This design was run with modified .lib files in place of the original ASAP7 PDK's. Gate delays, capacitances and power were changed (see the excerpt below), so these are not the results of the original ASAP7. The PDK's .lef, .gds and wire RC files are unchanged.

`config.mk`:
```
export PLATFORM = asap7
export DESIGN_NAME = pc_sequencer
export DESIGN_NICKNAME = d
export VERILOG_FILES = /design/src/rtl/pc_seq_pkg.sv /design/src/rtl/pc_next_sel.sv /design/src/rtl/pc_sequencer.sv
export SDC_FILE = /design/constraint.sdc
export NUM_CORES = 1
export LEC_CHECK = 0
export BUFFER_PORTS_ARGS = -buffer_cell BUFx4_ASAP7_75t_R
export CORE_MARGIN = 1.5
export CORE_UTILIZATION = 50
export CORNER = TC
export CTS_CLUSTER_SIZE = 30
export DETAILED_ROUTE_END_ITERATION = 10
export PLACE_DENSITY = 0.74
export SYNTH_ARGS = -nofsm -noshare
export SYNTH_HDL_FRONTEND = slang
export SYNTH_SLANG_ARGS = --single-unit
export TC_NLDM_LIB_FILES = /design/modified/asap7sc7p5t_AO_RVT_TT_nldm_211120.lib /design/modified/asap7sc7p5t_INVBUF_RVT_TT_nldm_220122.lib /design/modified/asap7sc7p5t_OA_RVT_TT_nldm_211120.lib /design/modified/asap7sc7p5t_SIMPLE_RVT_TT_nldm_211120.lib /design/modified/asap7sc7p5t_SEQ_RVT_TT_nldm_220123.lib
```
`constraint.sdc`:
```
# times in ps, capacitances in fF
create_clock -name clk -period 591 [get_ports clk]
set_input_delay 177.3 -clock clk [delete_from_list [all_inputs] [get_ports clk]]
set_output_delay 177.3 -clock clk [all_outputs]
set_load 3 [all_outputs]
```
`src/rtl/pc_seq_pkg.sv`:
```
// rtl/pc_seq_pkg.sv - pc_sequencer state encoding, pc_sel codes and PC step.
package pc_seq_pkg;

   localparam logic [2:0] ST_IDLE   = 3'd0;
   localparam logic [2:0] ST_FETCH  = 3'd1;
   localparam logic [2:0] ST_EXEC   = 3'd2;
   localparam logic [2:0] ST_UPDATE = 3'd3;
   localparam logic [2:0] ST_HALT   = 3'd4;

   localparam logic [1:0] PC_SEL_SEQ = 2'b00;
   localparam logic [1:0] PC_SEL_BRZ = 2'b01;
   localparam logic [1:0] PC_SEL_JMP = 2'b10;
   localparam logic [1:0] PC_SEL_JR  = 2'b11;

   localparam int PC_STEP = 4;

endpackage

```
`src/rtl/pc_next_sel.sv`:
```
// rtl/pc_next_sel.sv - combinational next-PC selection and misaligned-target flag.
module pc_next_sel
   import pc_seq_pkg::*;
#(
   parameter int DATA_W = 32
) (
   input  logic [DATA_W-1:0] pc,
   input  logic [1:0]        pc_sel,
   input  logic              zero,
   input  logic [DATA_W-1:0] br_target,
   input  logic [DATA_W-1:0] j_target,
   input  logic [DATA_W-1:0] jr_target,
   output logic [DATA_W-1:0] next_pc,
   output logic              misalign
);

   logic [DATA_W-1:0] seq_pc;
   logic [DATA_W-1:0] tgt;
   logic              taken;

   always_comb begin
      seq_pc = pc + DATA_W'(PC_STEP);
      taken  = 1'b1;
      tgt    = jr_target;
      case (pc_sel)
         PC_SEL_SEQ: taken = 1'b0;
         PC_SEL_BRZ: begin
            taken = zero;
            tgt   = br_target;
         end
         PC_SEL_JMP: tgt = j_target;
         default:    tgt = jr_target;
      endcase
      // An untaken branch never flags misalign, whatever its target bits.
      next_pc  = taken ? {tgt[DATA_W-1:2], 2'b00} : seq_pc;
      misalign = taken & (|tgt[1:0]);
   end

endmodule

```
`src/rtl/pc_sequencer.sv`:
```
// rtl/pc_sequencer.sv - FETCH/EXEC/UPDATE sequencer owning the program counter.
// Optional PC_SEQ_RETIRE_CNT_EN adds the retire_cnt output.
module pc_sequencer
   import pc_seq_pkg::*;
#(
   parameter int                 DATA_W   = 32,
   parameter logic [DATA_W-1:0]  RESET_PC = '0
) (
   input  logic              clk,
   input  logic              rst,
   input  logic              start,
   output logic              imem_req,
   input  logic              imem_ack,
   input  logic              ex_done,
   input  logic [1:0]        pc_sel,
   input  logic              zero,
   input  logic              is_halt,
   input  logic [DATA_W-1:0] br_target,
   input  logic [DATA_W-1:0] j_target,
   input  logic [DATA_W-1:0] jr_target,
   output logic [DATA_W-1:0] pc,
   output logic              pc_we,
   output logic              misalign,
   output logic              busy,
   output logic              halted
`ifdef PC_SEQ_RETIRE_CNT_EN
   ,
   output logic [31:0]       retire_cnt
`endif
);

   logic [2:0]        state;
   logic [1:0]        s_sel;
   logic              s_zero;
   logic [DATA_W-1:0] s_br;
   logic [DATA_W-1:0] s_j;
   logic [DATA_W-1:0] s_jr;
   logic [DATA_W-1:0] next_pc;
   logic              next_mis;

   pc_next_sel #(.DATA_W(DATA_W)) u_next (
      .pc        (pc),
      .pc_sel    (s_sel),
      .zero      (s_zero),
      .br_target (s_br),
      .j_target  (s_j),
      .jr_target (s_jr),
      .next_pc   (next_pc),
      .misalign  (next_mis)
   );

   // Outputs depend only on state and sampled registers, never on live inputs.
   assign imem_req = (state == ST_FETCH);
   assign pc_we    = (state == ST_UPDATE);
   assign misalign = pc_we & next_mis;
   assign halted   = (state == ST_HALT);
   assign busy     = (state != ST_IDLE) && (state != ST_HALT);

   always_ff @(posedge clk) begin
      if (rst) begin
         state  <= ST_IDLE;
         pc     <= RESET_PC;
         s_sel  <= PC_SEL_SEQ;
         s_zero <= 1'b0;
         s_br   <= '0;
         s_j    <= '0;
         s_jr   <= '0;
      end else begin
         case (state)
            ST_IDLE:  if (start) state <= ST_FETCH;
            ST_FETCH: if (imem_ack) state <= ST_EXEC;
            ST_EXEC: begin
               if (ex_done) begin
                  s_sel  <= pc_sel;
                  s_zero <= zero;
                  s_br   <= br_target;
                  s_j    <= j_target;
                  s_jr   <= jr_target;
                  state  <= is_halt ? ST_HALT : ST_UPDATE;
               end
            end
            ST_UPDATE: begin
               pc    <= next_pc;
               state <= ST_FETCH;
            end
            ST_HALT:  state <= ST_HALT;
            default:  state <= ST_IDLE;
         endcase
      end
   end

`ifdef PC_SEQ_RETIRE_CNT_EN
   always_ff @(posedge clk) begin
      if (rst) begin
         retire_cnt <= '0;
      end else if ((state == ST_UPDATE) || ((state == ST_EXEC) && ex_done && is_halt)) begin
         retire_cnt <= retire_cnt + 32'd1;
      end
   end
`endif

endmodule
```
`asap7_excerpts/config.mk`:
```
# Excerpt of asap7/config.mk
# The design's config.mk overrides what is set with ?=.
export DONT_USE_CELLS          = *x1p*_ASAP7* *xp*_ASAP7*
export DONT_USE_CELLS          += SDF* ICG*
export PLACE_DENSITY ?= 0.60
export MIN_ROUTING_LAYER       ?= M2
export MIN_CLK_ROUTING_LAYER   ?= M4
export MAX_ROUTING_LAYER       ?= M7
```
`asap7_excerpts/tech.lef`:
```
# Excerpt of asap7/lef/asap7_tech_1x_201209.lef
LAYER M1
  TYPE ROUTING ;
  DIRECTION VERTICAL ;
  PITCH 0.036 ;
  WIDTH 0.018 ;
END M1
LAYER M2
  TYPE ROUTING ;
  DIRECTION HORIZONTAL ;
  WIDTH 0.018 ;
  PITCH 0.045 0.036 ;
END M2
LAYER M3
  TYPE ROUTING ;
  DIRECTION VERTICAL ;
  PITCH 0.036 ;
  WIDTH 0.018 ;
END M3
LAYER M4
  TYPE ROUTING ;
  DIRECTION HORIZONTAL ;
  PITCH 0.048 ;
  WIDTH 0.024 ;
END M4
LAYER M5
  TYPE ROUTING ;
  DIRECTION VERTICAL ;
  PITCH 0.048 ;
  WIDTH 0.024 ;
END M5
LAYER M6
  TYPE ROUTING ;
  DIRECTION HORIZONTAL ;
  PITCH 0.064 ;
  WIDTH 0.032 ;
END M6
LAYER M7
  TYPE ROUTING ;
  DIRECTION VERTICAL ;
  PITCH 0.064 ;
  WIDTH 0.032 ;
  TYPE ROUTING ;
  DIRECTION VERTICAL ;
END M7
# Excerpt of asap7/lef/asap7sc7p5t_28_R_1x_220121a.lef
SITE asap7sc7p5t
  CLASS CORE ;
  SIZE 0.054 BY 0.270 ;
END asap7sc7p5t
```
`asap7_excerpts/setRC.tcl`:
```
# Excerpt of asap7/setRC.tcl
# kohm/um and fF/um, for estimates until the routed wires are extracted.
set_layer_rc -layer M2 -resistance 4.62311E-02 -capacitance 1.84542E-01
set_layer_rc -layer M3 -resistance 3.63251E-02 -capacitance 1.53955E-01
set_layer_rc -layer M4 -resistance 2.03083E-02 -capacitance 1.89434E-01
set_layer_rc -layer M5 -resistance 1.93005E-02 -capacitance 1.71593E-01
set_layer_rc -layer M6 -resistance 1.18619E-02 -capacitance 1.76146E-01
set_layer_rc -layer M7 -resistance 1.25311E-02 -capacitance 1.47030E-01
set_wire_rc -signal -resistance 3.23151E-02 -capacitance 1.73323E-01
set_wire_rc -clock -resistance 5.13971E-02 -capacitance 1.44549E-01
```
`asap7_excerpts/modified/cells.lib`:
```
/* modified .lib (not the original values) */
/* An excerpt, not the whole library; the values are the modified ones that the flow read. It holds,
   for a selection of cell families, the type with the most instances after synthesis of the first
   run. Some cells of the worst setup path after synthesis of the first run are included. Delay
   tables are given for some arcs of that path, cut to the rows and columns near its slews and
   loads. Further tables are examples, with their first few index points only. Units and nominal
   conditions, the same in each file, are given once. Other cells, attributes and tables are
   omitted. */
/* /design/modified/asap7sc7p5t_AO_RVT_TT_nldm_211120.lib (modified) */
library (asap7sc7p5t_AO_RVT_TT_nldm_211120) {
  delay_model : table_lookup;
  capacitive_load_unit (1,ff);
  leakage_power_unit : "1pW";
  time_unit : "1ps";
  voltage_unit : "1V";
  input_threshold_pct_fall : 50;
  input_threshold_pct_rise : 50;
  nom_voltage : 0.7;
  output_threshold_pct_fall : 50;
  output_threshold_pct_rise : 50;
  slew_lower_threshold_pct_fall : 10;
  slew_lower_threshold_pct_rise : 10;
  slew_upper_threshold_pct_fall : 90;
  slew_upper_threshold_pct_rise : 90;
  lu_table_template (delay_template_7x7_x1) {
    variable_1 : input_net_transition;
    variable_2 : total_output_net_capacitance;
  }
  cell (AO21x1_ASAP7_75t_R) {
    area : 0.08748;
    leakage_power () {
      value : 89.7864;
    }
    pin (Y) {
      direction : output;
      function : "(A1 * A2) + (B)";
      timing () {
        related_pin : "A1";
        timing_sense : positive_unate;
        timing_type : combinational;
        cell_rise (delay_template_7x7_x1) {
          index_1 ("5, 10, 20");
          index_2 ("0.72, 1.44, 2.88");
          values ( \
            "26.0842, 31.2038, 40.5068", \
            "27.8174, 32.9346, 42.229", \
            "31.0011, 36.1237, 45.437" \
          );
        }
      }
    }
    pin (A1) {
      direction : input;
      capacitance : 0.383657;
    }
    pin (A2) {
      direction : input;
      capacitance : 0.393314;
    }
    pin (B) {
      direction : input;
      capacitance : 0.393809;
    }
  }
}
/* /design/modified/asap7sc7p5t_INVBUF_RVT_TT_nldm_220122.lib (modified) */
library (asap7sc7p5t_INVBUF_RVT_TT_nldm_211120) {
  lu_table_template (delay_template_7x7_x1) {
    variable_1 : input_net_transition;
    variable_2 : total_output_net_capacitance;
  }
  cell (BUFx2_ASAP7_75t_R) {
    area : 0.0729;
    leakage_power () {
      value : 135.062;
    }
    pin (Y) {
      direction : output;
      function : "A";
    }
    pin (A) {
      direction : input;
      capacitance : 0.448794;
    }
  }
  cell (BUFx3_ASAP7_75t_R) {
    area : 0.08748;
    pin (Y) {
      direction : output;
      function : "A";
      timing () {
        related_pin : "A";
        timing_sense : positive_unate;
        timing_type : combinational;
        cell_rise (delay_template_7x7_x1) {
          index_1 ("10, 20, 40, 80");
          index_2 ("1.44, 2.88, 5.76");
          values ( \
            "26.1752, 29.8397, 36.2944", \
            "31.2109, 34.839, 41.2503", \
            "39.2095, 42.9456, 49.4641", \
            "50.0054, 53.9449, 60.5239" \
          );
        }
      }
    }
    pin (A) {
      direction : input;
      capacitance : 0.528856;
    }
  }
  cell (INVx1_ASAP7_75t_R) {
    area : 0.04374;
    leakage_power () {
      value : 29.6721;
    }
    pin (Y) {
      direction : output;
      function : "!A";
      timing () {
        related_pin : "A";
        timing_sense : negative_unate;
        timing_type : combinational;
        cell_rise (delay_template_7x7_x1) {
          index_1 ("10, 20");
          index_2 ("1.44, 2.88, 5.76, 11.52");
          values ( \
            "20.6763, 30.817, 51.1536, 91.5659", \
            "27.1781, 37.673, 57.7744, 97.9744" \
          );
        }
        cell_fall (delay_template_7x7_x1) {
          index_1 ("20, 40, 80");
          index_2 ("0.72, 1.44");
          values ( \
            "17.9889, 23.8063", \
            "23.6188, 31.7242", \
            "30.8964, 42.2179" \
          );
        }
      }
    }
    pin (A) {
      direction : input;
      capacitance : 0.421551;
    }
  }
}
/* /design/modified/asap7sc7p5t_OA_RVT_TT_nldm_211120.lib (modified) */
library (asap7sc7p5t_OA_RVT_TT_nldm_211120) {
  lu_table_template (delay_template_7x7_x1) {
    variable_1 : input_net_transition;
    variable_2 : total_output_net_capacitance;
  }
  power_lut_template (power_template_7x7_x1) {
    variable_1 : input_transition_time;
    variable_2 : total_output_net_capacitance;
  }
  cell (OA211x2_ASAP7_75t_R) {
    area : 0.11664;
    leakage_power () {
      value : 125.172;
    }
    pin (Y) {
      direction : output;
      function : "(A1 * B * C) + (A2 * B * C)";
      timing () {
        related_pin : "A1";
        timing_sense : positive_unate;
        timing_type : combinational;
        cell_rise (delay_template_7x7_x1) {
          index_1 ("5, 10, 20");
          index_2 ("1.44, 2.88, 5.76");
          values ( \
            "30.9985, 35.9318, 44.1684", \
            "32.6588, 37.5983, 45.8251", \
            "36.3058, 41.2274, 49.43" \
          );
        }
      }
      internal_power () {
        related_pin : "C";
        when : "(!A1 * A2 * B)";
        rise_power (power_template_7x7_x1) {
          index_1 ("5, 10, 20");
          index_2 ("1.44, 2.88");
          values ( \
            "0.158732, 0.163946", \
            "0.15707, 0.162401", \
            "0.155886, 0.160808" \
          );
        }
      }
    }
    pin (A1) {
      direction : input;
      capacitance : 0.502735;
    }
    pin (A2) {
      direction : input;
      capacitance : 0.532415;
    }
    pin (B) {
      direction : input;
      capacitance : 0.405626;
    }
    pin (C) {
      direction : input;
      capacitance : 0.416588;
    }
  }
}
/* /design/modified/asap7sc7p5t_SIMPLE_RVT_TT_nldm_211120.lib (modified) */
library (asap7sc7p5t_SIMPLE_RVT_TT_nldm_211120) {
  lu_table_template (delay_template_7x7_x1) {
    variable_1 : input_net_transition;
    variable_2 : total_output_net_capacitance;
  }
  power_lut_template (power_template_7x7_x1) {
    variable_1 : input_transition_time;
    variable_2 : total_output_net_capacitance;
  }
  cell (AND2x2_ASAP7_75t_R) {
    area : 0.08748;
    leakage_power () {
      value : 116.833;
    }
    pin (Y) {
      direction : output;
      function : "(A * B)";
    }
    pin (A) {
      direction : input;
      capacitance : 0.507492;
    }
    pin (B) {
      direction : input;
      capacitance : 0.552638;
    }
  }
  cell (AND3x1_ASAP7_75t_R) {
    area : 0.08748;
    pin (Y) {
      direction : output;
      function : "(A * B * C)";
      timing () {
        related_pin : "A";
        timing_sense : positive_unate;
        timing_type : combinational;
        cell_rise (delay_template_7x7_x1) {
          index_1 ("20, 40");
          index_2 ("1.44, 2.88, 5.76");
          values ( \
            "58.6759, 71.3967, 94.6756", \
            "68.4955, 81.3775, 104.698" \
          );
        }
      }
    }
    pin (A) {
      direction : input;
      capacitance : 0.619243;
    }
    pin (B) {
      direction : input;
      capacitance : 0.580666;
    }
    pin (C) {
      direction : input;
      capacitance : 0.579904;
    }
  }
  cell (NAND2x1_ASAP7_75t_R) {
    area : 0.08748;
    leakage_power () {
      value : 50.1795;
    }
    pin (Y) {
      direction : output;
      function : "(!A) + (!B)";
      timing () {
        related_pin : "A";
        timing_sense : negative_unate;
        timing_type : combinational;
        cell_rise (delay_template_7x7_x1) {
          index_1 ("5, 10");
          index_2 ("0.72, 1.44, 2.88");
          values ( \
            "10.7922, 13.875, 19.8877", \
            "12.5762, 15.7602, 21.7528" \
          );
        }
      }
      internal_power () {
        related_pin : "B";
        rise_power (power_template_7x7_x1) {
          index_1 ("5, 10, 20");
          index_2 ("0.72, 1.44, 2.88");
          values ( \
            "0.201651, 0.209672, 0.216169", \
            "0.193718, 0.200002, 0.207272", \
            "0.18587, 0.190652, 0.197895" \
          );
        }
      }
    }
    pin (A) {
      direction : input;
      capacitance : 0.940674;
    }
    pin (B) {
      direction : input;
      capacitance : 0.940814;
    }
  }
  cell (NOR2x1_ASAP7_75t_R) {
    area : 0.08748;
    leakage_power () {
      value : 60.7265;
    }
    pin (Y) {
      direction : output;
      function : "(!A * !B)";
      timing () {
        related_pin : "A";
        timing_sense : negative_unate;
        timing_type : combinational;
        cell_rise (delay_template_7x7_x1) {
          index_1 ("5, 10");
          index_2 ("0.72, 1.44, 2.88");
          values ( \
            "15.2887, 19.9104, 29.0153", \
            "17.7655, 22.4238, 31.576" \
          );
        }
      }
    }
    pin (A) {
      direction : input;
      capacitance : 0.771047;
    }
    pin (B) {
      direction : input;
      capacitance : 0.783229;
    }
  }
  cell (OR3x1_ASAP7_75t_R) {
    area : 0.08748;
    leakage_power () {
      value : 48.4054;
    }
    pin (Y) {
      direction : output;
      function : "(A) + (B) + (C)";
      timing () {
        related_pin : "A";
        timing_sense : positive_unate;
        timing_type : combinational;
        cell_fall (delay_template_7x7_x1) {
          index_1 ("20, 40");
          index_2 ("0.72, 1.44, 2.88");
          values ( \
            "34.6974, 38.8942, 45.8133", \
            "41.0999, 45.3916, 52.3855" \
          );
        }
      }
    }
    pin (A) {
      direction : input;
      capacitance : 0.449547;
    }
    pin (B) {
      direction : input;
      capacitance : 0.420327;
    }
    pin (C) {
      direction : input;
      capacitance : 0.420544;
    }
  }
  cell (TIELOx1_ASAP7_75t_R) {
    area : 0.04374;
    leakage_power () {
      value : 0.960242;
    }
    pin (L) {
      direction : output;
      function : "0";
    }
  }
  cell (XNOR2x2_ASAP7_75t_R) {
    area : 0.16038;
    leakage_power () {
      value : 198.691;
    }
    pin (Y) {
      direction : output;
      function : "(A * B) + (!A * !B)";
      timing () {
        related_pin : "A";
        timing_sense : positive_unate;
        timing_type : combinational;
        when : "B";
        cell_rise (delay_template_7x7_x1) {
          index_1 ("5, 10");
          index_2 ("1.44, 2.88");
          values ( \
            "39.7725, 46.4847", \
            "41.8695, 48.5808" \
          );
        }
      }
    }
    pin (A) {
      direction : input;
      capacitance : 0.807304;
    }
    pin (B) {
      direction : input;
      capacitance : 0.780489;
    }
  }
}
/* /design/modified/asap7sc7p5t_SEQ_RVT_TT_nldm_220123.lib (modified) */
library (asap7sc7p5t_SEQ_RVT_TT_nldm_220123) {
  lu_table_template (delay_template_7x7) {
    variable_1 : input_net_transition;
    variable_2 : total_output_net_capacitance;
  }
  power_lut_template (passive_power_template_7x1) {
    variable_1 : input_transition_time;
  }
  cell (DFFHQNx1_ASAP7_75t_R) {
    area : 0.2916;
    leakage_power () {
      value : 107.976;
    }
    pin (QN) {
      direction : output;
      function : "IQN";
      timing () {
        related_pin : "CLK";
        timing_sense : non_unate;
        timing_type : rising_edge;
        cell_rise (delay_template_7x7) {
          index_1 ("5, 10, 20");
          index_2 ("0.72, 1.44");
          values ( \
            "62.3578, 68.8388", \
            "64.653, 71.1413", \
            "68.9866, 75.4767" \
          );
        }
      }
    }
    pin (CLK) {
      direction : input;
      capacitance : 0.422515;
      internal_power () {
        when : "(!D * !QN)";
        fall_power (passive_power_template_7x1) {
          index_1 ("5, 10");
          values ( \
            "0.614006, 0.610333" \
          );
        }
      }
    }
    pin (D) {
      direction : input;
      capacitance : 0.497352;
    }
    ff (IQN,IQNN) {
      clocked_on : "CLK";
      next_state : "!D";
    }
  }
}
```
The following results are with the modified .lib, not the original.
; ---- The excerpt's cells in the synthesized netlist of the first run
[synth_cell_usage]
columns = cell, n, area_um2
row1 = DFFHQNx1, 132, 38.491
row2 = OA211x2, 124, 14.463
row3 = NAND2x1, 117, 10.235
row4 = BUFx2, 57, 4.155
row5 = INVx1, 51, 2.231
row6 = AO21x1, 46, 4.024
row7 = AND2x2, 28, 2.449
row8 = OR3x1, 21, 1.837
row9 = AND3x1, 11, 0.962
row10 = BUFx3, 8, 0.700
row11 = NOR2x1, 5, 0.437
row12 = XNOR2x2, 2, 0.321
row13 = TIELOx1, 1, 0.044
row14 = other types (20), 127, 15.644
row15 = total, 730, 95.995

; ---- Slew, load and delay along the worst setup path after synthesis of the first run
; OpenSTA, ideal clock, no wires.
[synth_path_start]
kind = register to output
launch_clk_at_ps = 0.0
[synth_arcs]
columns = cell, arc, edges, input_slew_ps, load_cap_fF, cell_delay_ps, out_arrival_ps
row1 = DFFHQNx1, CLK->QN, rise->rise, 0.0, 0.53, 58.3, 58.3
row2 = BUFx3, A->Y, rise->rise, 21.4, 5.25, 40.7, 99.0
row3 = INVx1, A->Y, rise->fall, 30.1, 1.22, 25.7, 124.7
row4 = OR3x1, A->Y, fall->fall, 27.7, 1.32, 40.7, 165.4
row5 = INVx1, A->Y, fall->rise, 19.1, 4.33, 47.2, 212.6
row6 = BUFx3, A->Y, rise->rise, 73.0, 5.68, 58.4, 271.0
row7 = AND3x1, A->Y, rise->rise, 34.3, 3.00, 79.5, 350.5
[synth_path_end]
arrival_time_ps = 350.5
required_time_ps = 413.7
path_slack_ps = 63.2

The following results are with the modified .lib, not the original.
==> impl_metrics.json, run 1 <==
{
  "wl_per_cell_um": 2.32,
  "crit_arrival_ps": 447,
  "ys.warnings.count": 1,
  "rsz0062_at_grt": "yes",
  "dp_hpwl_um": 1630,
  "area_delta_synth_final_pct": 21.6,
  "dp_cells": 922,
  "yosysMostFrequentCell": "DFFHQNx1",
  "cts_tree": "built",
  "first_iter_violations": 180,
  "hold_viol_final": 0,
  "ctsLongestPathBuffers": 2,
  "powerDensity_nw_per_um2": 7230,
  "setup_viol": 1,
  "core_um2": 187,
  "final_max_slew_viol_count": 0,
  "synth_top_area_share_pct": 40.1,
  "postSynthRegisterBits": 132,
  "hp-class": "flop to flop",
  "grt_overflow": 0,
  "end_kind": "output pin",
  "drive_gt1_share_pct": 46.2,
  "min_period_over_period_pct": 106,
  "max_slew_margin_pct": 43.9,
  "first_pass_iters": 4,
  "grt_pass1_vias": 6689,
  "vias": 7317,
  "maxCapViolCount": 0,
  "slowest_stage": "DFFHQNx2",
  "worstSetupPathType": "flop to output pin",
  "finalCriticalPeriod_ps": 624,
  "wl_m4_um": 252,
  "fillerInstances": 956,
  "finalNonFillerCells": 957,
  "synth_area_per_cell_um2": 0.132,
  "syn_inst": 730,
  "grt_usage_pct": 9.38,
  "path_buf_inv": 2,
  "cp_top_family": "flip-flops",
  "fp.dieH_um": 16.9,
  "placed_cell_area_um2": 110,
  "ios": 142,
  "setup_slack_ps": -33.3,
  "start_kind": "flop",
  "finClkSkew_ps": 8.22,
  "ys_async_sr_fraction_pct": 0,
  "synthTopCellsByArea": "DFFHQNx1, OA211x2, NAND2x1",
  "wl_um": 2220,
  "start_util_pct": 51.4,
  "synthFlopType": "DFFHQNx1",
  "crit_fanout": 4,
  "grt_pass1_wl_um": 3430,
  "synth_common_cells": "DFFHQNx1, OA211x2, NAND2x1",
  "place_ws_ps": 93.0,
  "synth.distinct_cells": 33,
  "timing.fmax_ghz": 1.60,
  "n_antenna_cell": 0,
  "drc_errors": 0,
  "routed_via_density": 7.65,
  "slowest_delay_ps": 95,
  "die-width_um": 16.9,
  "ant_nets": 0,
  "nets": 949,
  "ir_worst_vdd_mv": 2.69,
  "yosys.area.top_type": "DFFHQNx1",
  "m2_length_um": 882,
  "cts.clk_slew.worst_paths_ps": 23,
  "m3_wirelength_um": 988,
  "cts_sinks": 132,
  "violations": "setup timing",
  "numCtsBuffers": 17,
  "row_count": 50,
  "synth_seq_area_share_pct": 40.1,
  "syn_area_um2": 96.0,
  "top_layer": "M5",
  "run_status": "finished, violations left",
  "worstMarginPinSlew_ps": 180,
  "die_area_um2": 284,
  "cp.required_ps": 414,
  "final_area_um2": 117,
  "clock_latency_ps": 128,
  "grt_max_degree": 78,
  "power_leakage_uw": 0.0837,
  "gp_congestion": 0.564,
  "path_cells": "INVx3 -> AND2x4 -> AOI211x1 -> AO221x1 -> AND3x1 -> BUFx6f",
  "port_buffers": 139,
  "cts-root-buf": "BUFx4",
  "h-tree-depth": 4
}
-- state kept, by name (all words and copies together) (netlist names) --
register and cells:
state 3, s_br 32, s_j 32, s_sel 2
s_zero 1, s_jr 32, pc 30
-- through the flow --
stage | power, µW | TNS, ps | hold WS [ps] | utilization [%]
floorplan | 521 | 0 | 83.5 | -
global placement | 568 | 0 | 86.1 | 59.0
detailed placement | 570 | 0 | 89.7 | 59.0
CTS | 845 | -34.9 | 88.8 | 62.5
global route | 867 | -49.6 | 91.0 | 62.5
finish | 844 | -33.3 | 90.1 | 62.5
-- cells in the final DEF (no fill, tap or decap), drive strengths merged, types with 2 or more instances in the layout --
master	netlist	final
BUF	68	179
DFFHQN	132	132
OA211	124	124
NAND2	117	117
INV	51	60
AO21	46	46
AND2	28	28
OR3	21	21
OA21	20	20
OAI21	16	16
OR4	15	15
OR2	12	12
AND3	11	11
AOI21	11	11
AO221	8	8
AOI211	7	7
OR5	7	7
OA22	6	6
NOR2	6	6
CKINVDC	0	6
AO32	4	4
AOI221	4	4
OA222	3	3
AOI22	3	3
NAND3	2	2
AND4	2	2
NOR3	2	2
XNOR2	2	2
TIELO	1	2
-- layout make-up --
type | count | area, µm² | area share, %
Clock inverter | 15 | 2.78 | 2.39
Timing Repair Buffer | 162 | 16.6 | 14.2
Multi-Input combinational cell | 478 | 50.1 | 42.9
Tap cell | 100 | 2.92 | 2.50
Inverter | 51 | 2.33 | 2.00
Clock buffer | 17 | 3.37 | 2.89
Tie cell | 2 | 0.0875 | 0.0750
Sequential cell | 132 | 38.5 | 33.0
-- metal layers --
| layer | vias to the layer above | GRT usage, % |
|---|---|---|
| M6 | 0 | 0 |
| M2 | 3881 | 22.7 |
| M1 | 2833 | - |
| M5 | 0 | 3.24 |
| M4 | 94 | 3.39 |
| M3 | 509 | 16.7 |
| M7 | - | 0 |
-- kinds of logic (layout without fill, tap and decap cells) --
| logic type | Yosys count | in the layout | share of synthesized area, % |
|---|---|---|---|
| AOI/OAI and AO/OA | 253 | 253 | 30.6 |
| xor gates and xnor gates | 2 | 2 | 0.334 |
| buffers and inverters | 119 | 245 | 7.81 |
| DFF | 132 | 132 | 40.1 |
| other | 1 | 2 | 0.0456 |
| and+or+nand+nor | 223 | 223 | 21.2 |
-- power breakdown --
part           total, µW  switching [µW]  internal, µW  leakage (µW)
logic                201            85.7           115        0.0639
registers            360            22.9           337        0.0137
clock network        283             108           176       0.00609
total                844             216           628        0.0837
-- path summary, 6_finish.rpt --
path,start,end,slack (ps),cells after the start
setup / recovery,s_sel[0],misalign,-33,6
hold / removal,pc[17],pc[17],90,1
setup reg to reg,s_sel[0],pc[9],86,7
hold reg to reg,pc[17],pc[17],90,1
-- timing repair --
| item | in CTS | in global routing |
|---|---|---|
| setup buffers | 3 | 0 |
| pin swaps | 1 | 0 |
| hold buffers | 0 | 0 |
| gates resized for setup | 6 | 1 |
| endpoints found under the setup margin | 1 | 2 |
Note: power is estimated with default switching activity, not from simulation.
==> run 2: changes to the inputs <==
--- a/config.mk
+++ b/config.mk
@@ -5,13 +5,15 @@
 export SDC_FILE = /design/constraint.sdc
 export NUM_CORES = 1
 export LEC_CHECK = 0
+export ABC_AREA = 1
 export BUFFER_PORTS_ARGS = -buffer_cell BUFx4_ASAP7_75t_R
 export CORE_MARGIN = 1.5
 export CORE_UTILIZATION = 50
 export CORNER = TC
 export CTS_CLUSTER_SIZE = 30
 export DETAILED_ROUTE_END_ITERATION = 10
-export PLACE_DENSITY = 0.74
+export PLACE_DENSITY = 0.73
+export RECOVER_POWER = 25
 export SYNTH_ARGS = -nofsm -noshare
 export SYNTH_HDL_FRONTEND = slang
 export SYNTH_SLANG_ARGS = --single-unit
The following results are with the modified .lib, not the original.
==> run 2 against run 1 <==
Compared with the run above:
- the flow now finishes without violations
- largest cell class unchanged
- clock skew rose by 3.0 ps
- setup slack better by 38 ps
- critical path depth up 1
- synthesized cell count is 28% higher
- highest routed layer unchanged
- sequential power grew 18%
- flip-flop and latch count is the same
- utilization is 2.7 points lower
==> impl_metrics.json, run 2 <==
{
  "run_status": "complete, no violations",
  "p_switching_uw": 299,
  "fp.dieH_um": 17.8,
  "crit_arrival_ps": 409,
  "area_delta_synth_final_pct": 17.6,
  "first_pass_iters": 4,
  "dp_hpwl_um": 1850,
  "finalPower_uw": 1030,
  "wl_um": 2450,
  "power_leakage_uw": 0.0876,
  "ios": 142,
  "cts.clk_slew.worst_paths_ps": 23,
  "p_seq_share_pct": 41.2,
  "n_antenna_cell": 0,
  "synth_seq_area_share_pct": 35.1,
  "gp_congestion": 0.571,
  "yosys.area.top_type": "DFFHQNx1",
  "setup_viol": 0,
  "mostFrequentLayoutCell": "INVx1",
  "use_m4_pct": 3.25,
  "grt_overflow": 0,
  "cp.required_ps": 414,
  "start_kind": "flop",
  "cts_tree": "built",
  "yosysMostFrequentCell": "INVx1",
  "path_depth": 7,
  "numCtsBuffers": 17,
  "end_kind": "output pin",
  "port_buffers": 139,
  "reg2reg_depth": 6,
  "ant_nets": 0,
  "finClkSkew_ps": 11.2,
  "die-width_um": 17.8,
  "start_util_pct": 50.8,
  "p_int_uw": 730,
  "clock_latency_ps": 130,
  "drive_gt1_share_pct": 33.1,
  "synthFlopType": "DFFHQNx1",
  "grt_usage_pct": 9.33,
  "grt_pass1_wl_um": 3890,
  "worstMarginPinSlew_ps": 201,
  "vias": 8274,
  "final_max_slew_viol_count": 0,
  "final_area_um2": 129,
  "syn_area_um2": 110,
  "row_count": 54,
  "h-tree-depth": 4,
  "finalCriticalPeriod_ps": 586,
  "setup_slack_ps": 4.59,
  "synth_area_per_cell_um2": 0.118,
  "maxCapViolCount": 0,
  "synth_common_cells": "INVx1, DFFHQNx1, OR3x1",
  "postSynthRegisterBits": 132,
  "core_um2": 216,
  "r2r-end": "s_jr[21]",
  "layout_common_cells": "INVx1, BUFx4, DFFHQNx1",
  "ir_worst_vdd_mv": 2.93,
  "crit_end": "misalign",
  "hold_viol_final": 0,
  "globalRoutem2Util_pct": 24.1,
  "cts-root-buf": "BUFx4",
  "worstSetupPathType": "flop to output pin",
  "path_cells": "BUFx6f -> NAND2x2 -> NAND2x2 -> AO21x1 -> NAND2x1 -> OA211x2 -> BUFx6f",
  "ys.warnings.count": 1,
  "sw_frac_of_total_pct": 29.1,
  "cp_top_family": "flip-flops",
  "syn_inst": 932,
  "clkPwrFrac_pct": 26.7,
  "slowest_stage": "DFFHQNx1",
  "die_area_um2": 317,
  "hp-class": "flop to flop",
  "r2r-start": "state[2]",
  "slowest_delay_ps": 92,
  "timing.fmax_ghz": 1.71,
  "wl_per_cell_um": 2.10,
  "min_period_over_period_pct": 99.2,
  "synth_top_area_share_pct": 35.1,
  "synth.distinct_cells": 33,
  "routed_via_density": 7.11,
  "grt_pass1_vias": 7516,
  "powerDensity_nw_per_um2": 7980,
  "fin_tns_setup_ps": 0,
  "cp-startpoint": "s_sel[0]",
  "nets": 1148,
  "max_slew_margin_pct": 37.3,
  "first_iter_violations": 247,
  "crit_fanout": 4,
  "reg2reg_slack_ps": 94,
  "place_ws_ps": 66.7,
  "top_regs": "s_br x32, s_j x32, s_jr x32",
  "cts_sinks": 132,
  "combPwrFrac_pct": 32.1,
  "path_buf_inv": 2,
  "drc_errors": 0,
  "ctsLongestPathBuffers": 2,
  "grt_busiest_layer": "M2",
  "grt_max_degree": 92,
  "placed_cell_area_um2": 123,
  "grtUsagem3_pct": 15.9,
  "rsz0062_at_grt": "yes",
  "ys_async_sr_fraction_pct": 0,
  "synthTopCellsByArea": "DFFHQNx1, OA211x2, OR3x1"
}
-- run 2: cell count changes after synthesis, moves of 12 or more --
cell	before	now
INVx1	51	160
OR4x1	15	3
AND2x2	28	3
AO22x1	0	12
OAI21x1	16	34
NAND2x1	117	92
OR3x1	21	113
INVx2	0	17
AOI21x1	11	49
OA211x2	124	101
NOR2x1	5	44
-- run 2: timing repair --
item	CTS	global route
hold buffers	0	0
gates resized for setup	5	1
setup buffers	9	1
cloned	0	0
endpoints found under the setup margin	2	1
pin swaps	1	2
-- run 2: through the flow --
| step | util (%) | hold WS, ps | instances |
|---|---|---|---|
| 3_5_place_dp | 56.9 | 100 | 1123 |
| 6_report | 59.8 | 99.4 | 1163 |
| 2_1_floorplan | - | 91.1 | 933 |
| 5_1_grt | 59.8 | 101 | 1163 |
| 4_1_cts | 59.8 | 101 | 1162 |
| 3_3_place_gp | 56.9 | 98.0 | 1123 |
-- run 2: how the worst min path moves through the flow --
stage / to / start / slack (ps) / cells after the start
finish: pc[30] / pc[30] / 99 / 3
global route: state[2] / imem_ack / 101 / 3
CTS: pc[22] / pc[22] / 101 / 3
detailed placement: pc[30] / pc[30] / 100 / 3
global placement: pc[30] / pc[30] / 98 / 3
floorplan: pc[30] / pc[30] / 91 / 3
-- run 2: per-layer routing --
layer | routed length, µm | share of wire (%)
M2 | 1030 | 42
M3 | 1040 | 42
M4 | 283 | 12
M5 | 94 | 3.8
M6 | 0 | 0
M7 | 0 | 0
-- run 2: logic make-up (layout without fill, tap and decap cells) --
logic type	after synthesis	count (layout)	synth area share (%)
buffers and inverters	250	372	12.7
flip-flops	132	132	35.1
XOR/XNOR	4	4	0.611
AND/OR/NAND/NOR	282	282	24.2
AO/OA/AOI/OAI	263	263	27.3
other	1	2	0.0399
-- run 2: worst register-to-register path, delay by kind of cell (launching register included) --
family / cells / stage delay, ps
buffers and inverters: 3 / 158
AO/OA/AOI/OAI: 1 / 46
AND/OR/NAND/NOR: 2 / 204
flip-flops: 1 / 80
-- run 2: power by group through the flow --
stage               combinational (µW)  clock (µW)  sequential (µW)
floorplan                          267           0              430
global placement                   320           0              438
detailed placement                 322           0              438
CTS                                330         275              425
global route                       348         285              428
finish                             330         274              425
-- run 2: layout make-up --
class / count / area, µm²
clock buffer: 17 / 3.37
tap: 108 / 3.15
tie: 2 / 0.0875
clock inverter: 14 / 1.92
inverter: 179 / 8.30
sequential: 132 / 38.5
fill: 1173 / 86.7
multi-input combinational: 549 / 57.2
timing repair buffer: 162 / 16.5
==> run 3: changes to the inputs <==
--- a/config.mk
+++ b/config.mk
@@ -14,6 +14,7 @@
 export DETAILED_ROUTE_END_ITERATION = 10
 export PLACE_DENSITY = 0.73
 export RECOVER_POWER = 25
+export SETUP_SLACK_MARGIN = 15.0
 export SYNTH_ARGS = -nofsm -noshare
 export SYNTH_HDL_FRONTEND = slang
 export SYNTH_SLANG_ARGS = --single-unit
The following results are with the modified .lib, not the original.
==> run 3 against run 2 <==
Compared with the run above:
- the run now ends with slew limit, setup timing unresolved
- register-to-register slack worse by 74 ps
- highest routed layer unchanged
- clock power about the same
- critical path type unchanged
- routed wire length up 0.37%
- sequential share of layout area about the same
- cell area about the same
==> impl_metrics.json, run 3 (same netlist as run 2, synthesis figures left out) <==
{
  "run_status": "finished, violations left",
  "violations": "slew limit, setup timing",
  "start_kind": "flop",
  "p_seq_share_pct": 41.1,
  "first_pass_iters": 4,
  "p_int_uw": 734,
  "cp.required_ps": 414,
  "combPwrFrac_pct": 32.3,
  "crit_arrival_ps": 422,
  "ios": 142,
  "fp.dieH_um": 17.8,
  "wl_um": 2450,
  "h-tree-depth": 4,
  "top_regs": "s_br x32, s_j x32, s_jr x32",
  "regArea_um2": 38.5,
  "dp_hpwl_um": 1850,
  "powerDensity_nw_per_um2": 8010,
  "n_antenna_cell": 0,
  "multiInputGateArea_um2": 57.2,
  "end_kind": "output pin",
  "whs_ps": 100,
  "final_max_slew_viol_count": 151,
  "cts_tree": "built",
  "fillerInstances": 1175,
  "ctsLongestPathBuffers": 2,
  "layout_common_cells": "INVx1, BUFx4, DFFHQNx1",
  "routed_via_density": 7.18,
  "vias": 8354,
  "grt_overflow": 0,
  "hold_viol_final": 0,
  "grt_pass1_wl_um": 3890,
  "clock_latency_ps": 130,
  "worstMarginPinSlew_ps": 399,
  "sw_frac_of_total_pct": 29.0,
  "power_leakage_uw": 0.0874,
  "crit_fanout": 5,
  "timing.fmax_ghz": 1.67,
  "dp_cells": 1123,
  "finalNonFillerCells": 1164,
  "setup_viol": 1,
  "cts_sinks": 132,
  "die-width_um": 17.8,
  "wl_per_cell_um": 2.11,
  "hold_start": "pc[30]",
  "r2r-start": "state[2]",
  "first_iter_violations": 246,
  "grt_pass1_vias": 7507,
  "p_switching_uw": 299,
  "fin_tns_setup_ps": -8.75,
  "cts-root-buf": "BUFx4",
  "numCtsBuffers": 17,
  "max_slew_margin_pct": -24.6,
  "start_util_pct": 50.8,
  "rsz0062_at_grt": "yes",
  "finClkSkew_ps": 11.0,
  "cp-startpoint": "s_sel[1]",
  "hp-class": "flop to flop",
  "core_um2": 216,
  "cts_hold_buf": 0,
  "worstSetupPathType": "flop to output pin",
  "drc_errors": 0,
  "finalCriticalPeriod_ps": 600,
  "final_core_util_pct": 59.8,
  "ant_nets": 0,
  "nets": 1149,
  "gp_congestion": 0.571,
  "port_buffers": 139,
  "clkPwrFrac_pct": 26.6,
  "ir_worst_vdd_mv": 2.94,
  "min_period_over_period_pct": 101,
  "row_count": 54,
  "drive_gt1_share_pct": 33.1,
  "area_delta_synth_final_pct": 17.6,
  "mostFrequentLayoutCell": "INVx1",
  "setup_slack_ps": -8.75,
  "cts.clk_slew.worst_paths_ps": 23,
  "grt_max_degree": 92,
  "die_area_um2": 317,
  "maxCapViolCount": 0,
  "grt_usage_pct": 9.33
}
run 3: cell count changes in the layout (fill, tap and decap cells not counted), sizes merged:
cell,change
BUF,+1
run 3: final timing paths:
path         endpoint  cells past startpoint  slack, ps
min            pc[30]                      3        100
min reg2reg    pc[30]                      3        100
max          misalign                      7         -9
max reg2reg  s_jr[10]                      5         21
run 3: what timing repair did:
action	in CTS	in global routing
endpoints found under the setup margin	2	2
resized for setup	6	0
pin swaps	2	1
setup buffers	7	3
run 3: power by group through the flow:
stage                     Sequential, µW  Combinational, µW  Clock [µW]
after floorplan                      430                267           0
after global placement               438                320           0
after detailed placement             438                322           0
after CTS                            424                329         275
after global routing                 428                351         285
final                                425                334         274
run 3: stage by stage:
stage | instance area (µm²) | power (µW) | setup WS, ps
floorplan | 110 | 698 | 101
global placement | 123 | 758 | 73.0
detailed placement | 123 | 760 | 66.7
CTS | 129 | 1030 | -11.1
global route | 129 | 1060 | -25.1
finish | 129 | 1030 | -8.75
run 3: critical path, cell delays in order (launching register included):
cell and delay [ps]:
DFFHQNx2 105, BUFx6f 46, NAND2x2 16, NAND2x2 12, AO21x1 37, NAND2x1 13, OA211x2 34, BUFx6f 29
run 3: per-layer routing:
metal | wire (µm) | vias to the layer above | GRT usage [%] | share of wire, %
M7 | 0 | - | 0 | 0
M6 | 0 | 0 | 0 | 0
M5 | 89 | 0 | 2.75 | 3.6
M4 | 277 | 79 | 3.36 | 11
M3 | 1060 | 520 | 15.9 | 43
M2 | 1030 | 4457 | 24.0 | 42
M1 | - | 3298 | - | -
run 3: layout make-up:
type / instances / area share (%)
clock buffer: 17 / 2.61
clock inverter: 14 / 1.49
inverter: 179 / 6.43
multi-input combinational: 549 / 44.3
sequential: 132 / 29.9
tap: 108 / 2.44
tie: 2 / 0.0678
timing repair buffer: 163 / 12.8
